<file path="src/rtl/alarm_clock_multi.sv">
// alarm_clock_multi: 24-hour timekeeper with N_ALARMS independently enabled
// alarm slots sharing one ring/snooze state machine, ring auto-timeout and
// snooze countdown.
// Optional feature macro: ALARM_SNOOZE_LIMIT_EN caps accepted snoozes per
// ring episode at MAX_SNOOZE; when undefined, snooze is unlimited.
module alarm_clock_multi #(
  parameter int unsigned CLK_HZ     = 10000000,
  parameter int unsigned N_ALARMS   = 4,
  parameter int unsigned SNOOZE_MIN = 5,
  parameter int unsigned RING_SEC   = 60,
  parameter int unsigned MAX_SNOOZE = 3
) (
  input  logic                clk,
  input  logic                rst,
  input  logic                time_we,
  input  logic [4:0]          time_hh,
  input  logic [5:0]          time_mm,
  input  logic                alarm_we,
  input  logic [2:0]          alarm_idx,
  input  logic                alarm_en,
  input  logic [4:0]          alarm_hh,
  input  logic [5:0]          alarm_mm,
  input  logic                snooze,
  input  logic                dismiss,
  output logic [4:0]          hh,
  output logic [5:0]          mm,
  output logic [5:0]          ss,
  output logic                sec_tick,
  output logic                ringing,
  output logic                snoozing,
  output logic [N_ALARMS-1:0] ring_mask
);

  localparam int unsigned PRE_W   = $clog2(CLK_HZ);
  localparam int unsigned RT_W    = $clog2(RING_SEC + 1);
  localparam int unsigned SNZ_MAX = SNOOZE_MIN * 60;
  localparam int unsigned SZ_W    = $clog2(SNZ_MAX + 1);

  // Elaboration-time sanity check on the parameter ranges
  if (CLK_HZ < 2 || N_ALARMS < 1 || N_ALARMS > 8 || SNOOZE_MIN < 1 ||
      SNOOZE_MIN > 30 || RING_SEC < 1 || RING_SEC > 255 || MAX_SNOOZE > 255) begin : g_param_check
    $error("alarm_clock_multi: parameter out of range");
  end

  typedef struct packed {
    logic       en;
    logic [4:0] hh;
    logic [5:0] mm;
  } slot_t;

  typedef enum logic [1:0] {
    S_IDLE   = 2'd0,
    S_RING   = 2'd1,
    S_SNOOZE = 2'd2
  } state_t;

  state_t              state;
  logic [PRE_W-1:0]    pre;
  logic [RT_W-1:0]     ring_t;
  logic [SZ_W-1:0]     snz_t;
  slot_t               slots [N_ALARMS];

  logic                load_ok_c;
  logic                alarm_ok_c;
  logic                tick_c;
  logic                snooze_ok_c;
  logic [4:0]          hh_n;
  logic [5:0]          mm_n;
  logic [5:0]          ss_n;
  logic [N_ALARMS-1:0] match_c;
  logic                any_match_c;

  // Write qualification, tick generation, next time of day and alarm match
  always_comb begin
    load_ok_c  = time_we && (time_hh <= 5'd23) && (time_mm <= 6'd59);
    alarm_ok_c = alarm_we && (32'(alarm_idx) < N_ALARMS) &&
                 (alarm_hh <= 5'd23) && (alarm_mm <= 6'd59);
    tick_c     = (pre == PRE_W'(CLK_HZ - 1)) && !load_ok_c;
    hh_n = hh;
    mm_n = mm;
    ss_n = ss + 6'd1;
    if (ss == 6'd59) begin
      ss_n = 6'd0;
      if (mm == 6'd59) begin
        mm_n = 6'd0;
        hh_n = (hh == 5'd23) ? 5'd0 : hh + 5'd1;
      end else begin
        mm_n = mm + 6'd1;
      end
    end
    match_c = '0;
    for (int i = 0; i < int'(N_ALARMS); i++) begin
      match_c[i] = tick_c && (ss == 6'd59) && slots[i].en &&
                   (slots[i].hh == hh_n) && (slots[i].mm == mm_n);
    end
    any_match_c = |match_c;
  end

  assign sec_tick = tick_c;

  // Prescaler and time-of-day registers; a valid load wins over a tick
  always_ff @(posedge clk or posedge rst) begin
    if (rst) begin
      pre <= '0;
      hh  <= 5'd0;
      mm  <= 6'd0;
      ss  <= 6'd0;
    end else if (load_ok_c) begin
      pre <= '0;
      hh  <= time_hh;
      mm  <= time_mm;
      ss  <= 6'd0;
    end else if (tick_c) begin
      pre <= '0;
      hh  <= hh_n;
      mm  <= mm_n;
      ss  <= ss_n;
    end else begin
      pre <= pre + PRE_W'(1);
    end
  end

  // Alarm slot storage
  always_ff @(posedge clk or posedge rst) begin
    if (rst) begin
      for (int i = 0; i < int'(N_ALARMS); i++) begin
        slots[i] <= '0;
      end
    end else if (alarm_ok_c) begin
      for (int i = 0; i < int'(N_ALARMS); i++) begin
        if (alarm_idx == 3'(i)) begin
          slots[i] <= '{en: alarm_en, hh: alarm_hh, mm: alarm_mm};
        end
      end
    end
  end

`ifdef ALARM_SNOOZE_LIMIT_EN
  localparam int unsigned SC_W = (MAX_SNOOZE < 1) ? 1 : $clog2(MAX_SNOOZE + 1);
  logic [SC_W-1:0] snz_count;

  assign snooze_ok_c = snooze && (snz_count < SC_W'(MAX_SNOOZE));

  // Accepted-snooze counter; IDLE always precedes a fresh ring episode, so
  // holding it clear there covers entry from IDLE, dismiss and timeout
  always_ff @(posedge clk or posedge rst) begin
    if (rst) begin
      snz_count <= '0;
    end else if (state == S_IDLE) begin
      snz_count <= '0;
    end else if (state == S_RING && !dismiss && snooze_ok_c) begin
      snz_count <= snz_count + SC_W'(1);
    end
  end
`else
  assign snooze_ok_c = snooze;
`endif

  // Ring/snooze state machine with ring timeout and snooze countdown
  always_ff @(posedge clk or posedge rst) begin
    if (rst) begin
      state     <= S_IDLE;
      ringing   <= 1'b0;
      snoozing  <= 1'b0;
      ring_mask <= '0;
      ring_t    <= '0;
      snz_t     <= '0;
    end else begin
      case (state)
        S_IDLE: begin
          if (any_match_c) begin
            state     <= S_RING;
            ringing   <= 1'b1;
            ring_mask <= match_c;
            ring_t    <= '0;
          end
        end
        S_RING: begin
          if (dismiss) begin
            state     <= S_IDLE;
            ringing   <= 1'b0;
            ring_mask <= '0;
            ring_t    <= '0;
          end else if (snooze_ok_c) begin
            state     <= S_SNOOZE;
            ringing   <= 1'b0;
            snoozing  <= 1'b1;
            ring_mask <= ring_mask | match_c;
            snz_t     <= SZ_W'(SNZ_MAX);
          end else if (any_match_c) begin
            ring_mask <= ring_mask | match_c;
            ring_t    <= '0;
          end else if (tick_c) begin
            if (ring_t == RT_W'(RING_SEC - 1)) begin
              state     <= S_IDLE;
              ringing   <= 1'b0;
              ring_mask <= '0;
              ring_t    <= '0;
            end else begin
              ring_t <= ring_t + RT_W'(1);
            end
          end
        end
        S_SNOOZE: begin
          if (dismiss) begin
            state     <= S_IDLE;
            snoozing  <= 1'b0;
            ring_mask <= '0;
            snz_t     <= '0;
          end else if (any_match_c) begin
            state     <= S_RING;
            ringing   <= 1'b1;
            snoozing  <= 1'b0;
            ring_mask <= ring_mask | match_c;
            ring_t    <= '0;
            snz_t     <= '0;
          end else if (tick_c) begin
            if (snz_t <= SZ_W'(1)) begin
              state    <= S_RING;
              ringing  <= 1'b1;
              snoozing <= 1'b0;
              ring_t   <= '0;
              snz_t    <= '0;
            end else begin
              snz_t <= snz_t - SZ_W'(1);
            end
          end
        end
        default: begin
          state    <= S_IDLE;
          ringing  <= 1'b0;
          snoozing <= 1'b0;
        end
      endcase
    end
  end

endmodule

</file>
<file path="config.mk">
export PLATFORM = ihp-sg13g2
export DESIGN_NAME = alarm_clock_multi
export DESIGN_NICKNAME = d
export VERILOG_FILES = /design/src/rtl/alarm_clock_multi.sv
export SDC_FILE = /design/constraint.sdc
export NUM_CORES = 1
export LEC_CHECK = 0
export BUFFER_PORTS_ARGS = -buffer_cell sg13g2_buf_2
export CELL_PAD_IN_SITES_DETAIL_PLACEMENT = 2
export CELL_PAD_IN_SITES_GLOBAL_PLACEMENT = 2
export CORE_MARGIN = 22
export CORE_UTILIZATION = 44
export CTS_CLUSTER_DIAMETER = 120
export DETAILED_ROUTE_END_ITERATION = 8
export HOLD_SLACK_MARGIN = 0.05
export PLACE_DENSITY = 0.95
export RECOVER_POWER = 25
export SLEW_MARGIN = 5
export SYNTH_ARGS = -nofsm -noshare
export SYNTH_HDL_FRONTEND = slang
export SYNTH_SLANG_ARGS = --single-unit
</file>
<file path="constraint.sdc">
create_clock -name clk -period 8 [get_ports clk]
set_clock_uncertainty 0.2 [all_clocks]
set_input_delay 0.8 -clock clk [delete_from_list [all_inputs] [get_ports clk]]
set_output_delay 0.8 -clock clk [all_outputs]
set_load 0.01 [all_outputs]
</file>
# == Word-level counts from Yosys, hierarchy flattened ==
# Cells that the tools add are included.
# word_totals
reg_bits,112
inputBits,32
out_inout_bits,24
word_cells,176
# op_classes
addsub,6
n_lt_le_gt_ge,6
eq_ne,34
mux,70
n_bitwise,2
n_reduce_logical,36
# op_table
op,count
two-way mux 6 bit,17
two-way mux 9 bit,6
two-way mux 24 bit,2
two-way mux 4 bit,8
two-way mux 5 bit,5
"adder 24 x 1 -> 24 bit, second input constant",1
"== test 24 bit, second input constant",1
== test 6 bit,4
"inequality test 4 bit, second input constant",6
== test 5 bit,4
two-way mux 2 bit,10
logical AND 1 bit,19
"adder 6 x 1 -> 6 bit, second input constant",3
"== test 6 bit, second input constant",3
one-hot mux 6 bit (3 select lines),1
one-hot mux 9 bit (2 select lines),1
two-way mux 1 bit,16
AND reduction 7 bit,2
"<= comparator 6 bit, second input constant",2
"inequality test 3 bit, second input constant",4
one-hot mux 4 bit (3 select lines),1
"<= comparator 5 bit, second input constant",2
"inequality test 5 bit, second input constant",2
AND reduction 5 bit,2
23 further kinds,32

# == Depth between registers and ports, before layout ==
# Gate-level depths: netlist (run 1).
# logic_depth
word_depth,14
mapped_depth,16
depth_no_buf,10

# == Worst setup path before layout (run 1) ==
# Ideal clock, no wire load.
# synth_path
kind,input-to-output
startpoint,in time_mm[2]
endpoint,out sec_tick
arrival_time_ps,1302
t_required_ps,7000
slack_ps,5698
stages,6
n_path_buf,1
cell_sequence,nand4_1 nand2_1 a21oi_1 or2_1 buf_2 inv_1
# synth_between
elab_chain_cells,4
# synth_lines
item,line,text
from (decl),17,"input logic [5:0] time_mm,"
<= comparator 6 bit,75,load_ok_c = time_we && (time_hh <= 5'd23) && (time_mm <= 6'd59);
logical AND 1 bit,75,
zero test 1 bit,78,tick_c = (pre == PRE_W'(CLK_HZ - 1)) && !load_ok_c;
logical AND 1 bit,78,
to (decl),28,"output logic sec_tick,"
# Every way passes these cells.

# == Final worst setup path (run 1) ==
# layout_path
startpoint,reg mm[1]
endpoint,reg ring_t[5]
# layout_between
elab_chain_cells,11
elab_cells_between_ends,34
cone_classes,add/sub: 1; eq/ne: 13; mux: 10; reduce/logical: 10
# layout_lines
item,line,text
from (decl),26,"output logic [5:0] mm,"
from (signal assigned),111,mm <= time_mm;
from (signal assigned),116,mm <= mm_n;
"parallel branches: the longest is 6 deep, another holds adder 6 x 1 -> 6 bit",-,
OR reduction 4 bit (*),96,any_match_c = |match_c;
two-way mux 6 bit,190,end else if (any_match_c) begin
two-way mux 6 bit,184,end else if (snooze_ok_c) begin
two-way mux 6 bit,179,if (dismiss) begin
one-hot mux 6 bit (3 select lines),169,case (state)
to (signal assigned),200,ring_t <= ring_t + RT_W'(1);
to (decl),59,logic [RT_W-1:0] ring_t;
# Every way passes the cells marked *. The select of a mux whose other input is x is not followed.
# A chain may end at the register's enable or synchronous reset.

==> impl_metrics.tcl, run 1 <==
set metrics [dict create \
    status "complete, but fails checks" \
    violations "max-fanout violations" \
    layoutNonFillerInstCount 917 \
    n_antenna_cell 0 \
    num_rows 45 \
    finalCriticalPeriod_ns 3.34 \
    globalRoutemetal3Util 0.131 \
    cts_buffers 17 \
    grt_pass1_wl_mm 49.6 \
    ios 56 \
    cts_hold_buf 0 \
    timing.rr.start "mm[1]$_DFFE_PP0P_" \
    synth_nets 883 \
    die-area_um2 47500 \
    htreeDepth 4 \
    drt-wirelength-per-cell_um 34.8 \
    grt_pass1_vias 6822 \
    final_nets 951 \
    use_metal2 0.240 \
    routed_wl_mm 31.9 \
    metal4_usage 0.00149 \
    antenna_found_initial 0 \
    cts_setup_buffers 0 \
    dieHeight_um 218 \
    nWellTaps 0 \
    ir_drop_mv 3.12 \
    syn_inst 851 \
    dr.pass1.iters 4 \
    critPathTopFamily "simple AND/OR/NAND/NOR gates" \
    critPathLaunch "mm[1]$_DFFE_PP0P_" \
    synth_xor_xnor_area_share 0.0589 \
    drt-initial-drc-count 350 \
    power.switching_mw 0.345 \
    synth-simple-area-share 0.252 \
    grt_setup_unrepaired "no" \
    path_cells "nand4_1 > nor3_1 > buf_1 > buf_1 > buf_1 > buf_1 > nand4_1 > nand4_1 > nor4_1 > a22oi_1 > nand2_2 > o21ai_1 > a21oi_1 > o21ai_1" \
    path_class "register to register" \
    slew_violations 0 \
    cp_max_fo 8 \
    ys.flop_type "dfrbpq_1" \
    clock_path_buffers 2 \
    drive_gt1_frac 0.0785 \
    clk_latency_ns 0.31 \
    tritoncts "built" \
    ys_ff_latch 112 \
    core_um2 29600 \
    worst_hold_path_type "register to register" \
    crit_path_start_kind "register" \
    tightest_slew_ns 0.559 \
    netlist_area_um2 13300 \
    drc_errors 0 \
    critPathMostFrequentCell "buf_1" \
    cpMaxStageDelayCell "nand4_1" \
    numPortBuffers 55 \
    synth-compound-area-share 0.118 \
    report.final.hold_viol_count 0 \
    start_util 0.451 \
    crit_path_max_incr_delay_ns 0.32 \
    areaGrowthSynthToFinish_pct 5.79 \
    cp-end-kind "register" \
    cp_data_arrival_time_ns 3.31 \
    max_cap_violations 0 \
    drtAntennaViolNets 0 \
    hpwl_mm 24.0 \
    leakagePower_nw 1020 \
    root_buffer "buf_8" \
    synthMuxAreaShare 0.0752 \
    p_per_area_nw_per_um2 113 \
    hp-start "ringing$_DFFE_PP0P_" \
    route.vias.total 6527 \
    routabilityCongestion 0.504 \
    clk_pin_slew_worst_paths_ns 0.03 \
    finalSetupTns_ns 0 \
    hold_slack_ns 0.0793 \
    yosysSeqAreaShare 0.412 \
    min_period_over_period 0.418 \
    viasPerCell 7.12 \
    critical_path_required_ns 7.97 \
    drv_fanout 1 \
    cp.buffers_inverters 4 \
    grt-ovfl-total 0 \
    die_w_um 218 \
    finalSetupViolations 0 \
    max_freq_mhz 299 \
    post_cts_resized 0 \
    slew_headroom 0.777 \
    p_comb_frac 0.148 \
    avgSynthCellArea_um2 15.7 \
    yosys_warnings 1 \
    finalPower_mw 1.60 \
    swShare 0.216 \
    grt_start_max_net_pins 17 \
    synth_comb_area_leader "simple AND/OR/NAND/NOR gates" \
    track_usage 0.0900 \
    intPower_mw 1.25 \
    cts_sinks 112 \
    p_seq_frac 0.564 \
    dp_cells 900 \
    grt.busiest_layer "Metal2" \
    synth_cell_types 39 \
    clockPowerShare 0.288 \
]
cells in the final DEF, fill, tap and decap left out, types with 5 or more instances in the layout:
| cell | n |
|---|---|
| o21ai_1 | 62 |
| a221oi_1 | 16 |
| nand4_1 | 35 |
| inv_1 | 42 |
| or2_1 | 9 |
| nand2b_1 | 18 |
| and3_1 | 5 |
| xnor2_1 | 36 |
| nand3b_1 | 11 |
| a21oi_1 | 33 |
| buf_1 | 78 |
| nor2b_1 | 16 |
| a22oi_1 | 18 |
| nor2_1 | 93 |
| mux2_1 | 53 |
| nand3_1 | 29 |
| buf_16 | 16 |
| nor3_1 | 17 |
| nor3_2 | 5 |
| dfrbpq_1 | 112 |
| or4_1 | 7 |
| and2_1 | 21 |
| nor4_1 | 17 |
| xor2_1 | 18 |
| buf_2 | 37 |
| nand2_1 | 71 |
| a21o_1 | 21 |
sequential cells by signal, summed over array words and instances, names as in the netlist:
register   flops
ringing        1
slots         48
snz_t          9
state          2
ring_t         6
pre           24
hh             5
ring_mask      4
ss             6
mm             6
snoozing       1
worst register-to-register path: stages (launching register included):
cell	delay [ns]
dfrbpq_1	0.30
nand4_1	0.32
nor3_1	0.32
buf_1	0.21
buf_1	0.18
buf_1	0.19
buf_1	0.18
nand4_1	0.22
nand4_1	0.08
nor4_1	0.08
a22oi_1	0.19
nand2_2	0.14
o21ai_1	0.32
a21oi_1	0.17
o21ai_1	0.10
Yosys cell counts, drive strengths merged, types with 11 or more instances:
master	number	area share
a21o	21	0.020
a21oi	34	0.024
a221oi	16	0.017
a22oi	18	0.015
and2	21	0.014
buf	66	0.066
dfrbpq	112	0.41
inv	43	0.018
mux2	55	0.075
nand2	74	0.041
nand2b	18	0.012
nand3	29	0.020
nand3b	11	0.010
nand4	35	0.029
nor2	93	0.051
nor2b	18	0.013
nor3	22	0.018
nor4	18	0.016
o21ai	62	0.042
xnor2	36	0.039
xor2	18	0.020
area by class of cell:
class | instances | area, um2
clock buffers | 17 | 749
multi-input cells | 630 | 6720
inverters | 43 | 236
repair buffers | 115 | 902
flip-flops and latches | 112 | 5490
fillers | 1903 | 15500
power by group through the flow:
stage / sequential (mW) / clock (mW) / combinational (mW)
4_1_cts: 0.899 / 0.467 / 0.236
3_3_place_gp: 0.900 / 0 / 0.220
2_1_floorplan: 0.882 / 0 / 0.182
5_1_grt: 0.906 / 0.488 / 0.258
3_5_place_dp: 0.905 / 0 / 0.229
6_report: 0.899 / 0.460 / 0.236
cell families after synthesis:
group                     count (synthesis)
DFF                                     112
muxes                                    55
xor gates and xnor gates                 54
AOI/OAI and AO/OA                       151
and+or+nand+nor                         370
buffers and inverters                   109
final timing paths:
kind / slack [ns] / cells past startpoint / to
min in group asynchronous: 0.58 / 2 / pre[11]$_DFF_PP0_
worst min register to register: 0.08 / 2 / ringing$_DFFE_PP0P_
worst max-delay path: 4.66 / 14 / ring_t[5]$_DFFE_PP0P_
worst min-delay path: 0.08 / 2 / ringing$_DFFE_PP0P_
worst max register to register: 4.66 / 14 / ring_t[5]$_DFFE_PP0P_
max in group asynchronous: 5.94 / 7 / slots[9]$_DFFE_PP0P_
routing by layer:
layer | up-vias | share of wire | wire length (um)
Metal5 | - | 0.00069 | 22
Metal4 | 4 | 0.035 | 1110
Metal3 | 173 | 0.41 | 13100
Metal2 | 3174 | 0.55 | 17700
Metal1 | 3176 | - | -
per-stage QoR:
step                      instance area (um2)   util  setup slack, ns
after global routing                    14100  0.477             4.35
final                                   14100  0.477             4.66
after CTS                               14100  0.478             4.71
after detailed placement                13400  0.452             4.83
after floorplan                         13300      -             4.87
after global placement                  13400  0.452             4.95
(Power assumes the default switching activity.)
==> run 2: changes to the inputs <==
--- a/config.mk
+++ b/config.mk
@@ -5,15 +5,16 @@
 export SDC_FILE = /design/constraint.sdc
 export NUM_CORES = 1
 export LEC_CHECK = 0
+export ABC_AREA = 1
 export BUFFER_PORTS_ARGS = -buffer_cell sg13g2_buf_2
 export CELL_PAD_IN_SITES_DETAIL_PLACEMENT = 2
 export CELL_PAD_IN_SITES_GLOBAL_PLACEMENT = 2
 export CORE_MARGIN = 22
-export CORE_UTILIZATION = 44
+export CORE_UTILIZATION = 38
 export CTS_CLUSTER_DIAMETER = 120
 export DETAILED_ROUTE_END_ITERATION = 8
 export HOLD_SLACK_MARGIN = 0.05
-export PLACE_DENSITY = 0.95
+export PLACE_DENSITY = 0.91
 export RECOVER_POWER = 25
 export SLEW_MARGIN = 5
 export SYNTH_ARGS = -nofsm -noshare
==> constraint.sdc (replaced) <==
create_clock -name clk -period 3.21 [get_ports clk]
set_clock_uncertainty 0.2 [all_clocks]
set_input_delay 0.321 -clock clk [delete_from_list [all_inputs] [get_ports clk]]
set_output_delay 0.321 -clock clk [all_outputs]
set_load 0.01 [all_outputs]
==> impl_metrics.tcl, run 2 <==
set metrics [dict create \
    cp_num_cells 20 \
    drc_errors 0 \
    post-place-ws_ns 0.159 \
    viasPerCell 6.05 \
    synth_nets 937 \
    reg_top3 "slots (48), pre (24), snz_t (9)" \
    crit_path_max_incr_delay_ns 0.23 \
    areaGrowthSynthToFinish_pct 13.9 \
    cp_data_arrival_time_ns 2.98 \
    slew_headroom 0.864 \
    max_freq_mhz 333 \
    ys_ff_latch 112 \
    hpwl_mm 23.0 \
    tritoncts "built" \
    routabilityCongestion 0.487 \
    numPortBuffers 55 \
    worst_hold_path_type "input pin to register" \
    grt-ovfl-total 0 \
    r2r-end "snz_t[4]$_DFFE_PP0P_" \
    finalSetupViolations 0 \
    path_cells "nand3_1 > nor2_2 > nand3_1 > buf_4 > nor3_1 > nand3_1 > buf_4 > nand2_1 > nand2_1 > xor2_1 > nand2_1 > nor2_2 > nor2_2 > nand2_2 > nor2_2 > nand2_2 > nand2_2 > buf_1 > nand2_1 > o21ai_1" \
    reg2reg_slack_ns 0.20 \
    setup_slack_ns 0.204 \
    grt_start_max_net_pins 17 \
    top_register "slots" \
    drt-initial-drc-count 233 \
    final_common_cell "nand2_1" \
    status "complete, but fails checks" \
    largest_register_ff_count 48 \
    clk_latency_ns 0.30 \
    yosysTopAreaCell "dfrbpq_1" \
    syn_inst 905 \
    endpoint "snz_t[4]$_DFFE_PP0P_" \
    path_class "register to register" \
    crit_path_start_kind "register" \
    drv_fanout 1 \
    clk_pin_slew_worst_paths_ns 0.03 \
    n_antenna_cell 0 \
    yosys_warnings 1 \
    nWellTaps 0 \
    critical_path_required_ns 3.18 \
    tightest_slew_ns 0.341 \
    synth_top_area_frac 0.455 \
    synth_cell_types 29 \
    yosysMostFrequentCell "nand2_1" \
    timing.rr.start "ss[5]$_DFFE_PP0P_" \
    routed_wl_mm 29.2 \
    cts_buffers 17 \
    final_nets 1054 \
    die_w_um 222 \
    critPathLaunch "ss[5]$_DFFE_PP0P_" \
    report.final.hold_viol_count 0 \
    avgSynthCellArea_um2 13.3 \
    leakagePower_nw 1110 \
    die-area_um2 49400 \
    core_um2 31000 \
    fillCellCount 2129 \
    ys.flop_type "dfrbpq_1" \
    ff2ff_path_depth 20 \
    critPathTopFamily "simple AND/OR/NAND/NOR gates" \
    ir_drop_mv 9.74 \
    synth_common_cells "212 x nand2_1, 112 x dfrbpq_1, 108 x inv_1" \
    track_usage 0.0806 \
    num_rows 46 \
    cp.buffers_inverters 3 \
    clock_path_buffers 2 \
    cts_sinks 112 \
    cp-end-kind "register" \
    finalCriticalPeriod_ns 3.01 \
    violations "max-fanout violations" \
    route.vias.total 6172 \
    cp_max_fo 8 \
    netlist_area_um2 12100 \
    ios 56 \
    finalPower_mw 4.18 \
    grt_pass1_wl_mm 45.5 \
    min_period_over_period 0.937 \
    layoutNonFillerInstCount 1020 \
    antenna_found_initial 0 \
    dp_cells 977 \
    root_buffer "buf_8" \
    slew_violations 0 \
    fin_area_um2 13700 \
    drt-wirelength-per-cell_um 28.6 \
    post_dp_cell_area_um2 12700 \
    max_cap_violations 0 \
    cpMaxStageDelayCell "dfrbpq_1" \
    final_cell_mix "212 x nand2_1, 112 x dfrbpq_1, 108 x inv_1" \
    grt_pass1_vias 6644 \
    dieHeight_um 222 \
    p_per_area_nw_per_um2 304 \
    drive_gt1_frac 0.109 \
    drtAntennaViolNets 0 \
    dr.pass1.iters 4 \
    synthTopCellsByArea "dfrbpq_1 45%, nand2_1 13%, o21ai_1 5.7%, nor2_1 5.7%, inv_1 4.9%" \
    start_util 0.390 \
    htreeDepth 4 \
    yosysSeqAreaShare 0.455 \
]
==> run 2: layout make-up <==
class	instances	area (um2)	area share
sequential	112	5490	0.399
multi-input combinational	657	5760	0.419
clock buffer	17	749	0.0545
inverter	110	606	0.0441
timing repair buffer	124	1140	0.0833
==> run 2: worst min-delay path by stage <==
stage	start	slack, ns	to	cells after the start
4_1_cts	alarm_hh[0]	0.05	slots[42]$_DFFE_PP0P_	3
3_5_place_dp	snoozing$_DFFE_PP0P_	0.08	snoozing$_DFFE_PP0P_	2
3_3_place_gp	snoozing$_DFFE_PP0P_	0.08	snoozing$_DFFE_PP0P_	2
6_report	time_mm[4]	0.07	mm[4]$_DFFE_PP0P_	3
5_1_grt	alarm_hh[0]	0.06	slots[42]$_DFFE_PP0P_	3
2_1_floorplan	slots[12]$_DFFE_PP0P_	0.07	slots[12]$_DFFE_PP0P_	2
==> run 2: logic make-up after synthesis <==
family	synth area share
flops	0.455
xor+xnor	0.0445
simple gates	0.357
compound gates	0.0753
buf+inv	0.0681
==> run 2: metrics by stage <==
stage	hold slack, ns	setup TNS (ns)	util
2_1_floorplan	0.0679	0	-
3_3_place_gp	0.0786	0	0.409
3_5_place_dp	0.0831	0	0.409
4_1_cts	0.0510	0	0.440
5_1_grt	0.0630	-0.227	0.444
6_report	0.0684	0	0.444
==> run 2: tightest hold or removal path, cell delays in order <==
cell and delay [ns]:
buf_2 0.07, a22oi_1 0.08, o21ai_1 0.04
==> run 2: power breakdown <==
part	switching (mW)	internal [mW]	total, mW
registers	0.133	2.17	2.31
clock network	0.402	0.747	1.15
logic	0.450	0.276	0.727
total	0.986	3.20	4.18
==> run 2: repair_timing <==
action	in CTS	in global routing
resized for setup	0	0
hold endpoints to repair	24	0
endpoints found under the setup margin	0	15
setup buffers	0	13
hold buffers	13	0
==> run 2: metal layers <==
metal,vias up,wire (um),GRT usage
Metal1,3221,-,-
Metal2,2855,16400,0.212
Metal3,94,11600,0.116
Metal4,2,1190,0.00572
Metal5,-,37,0
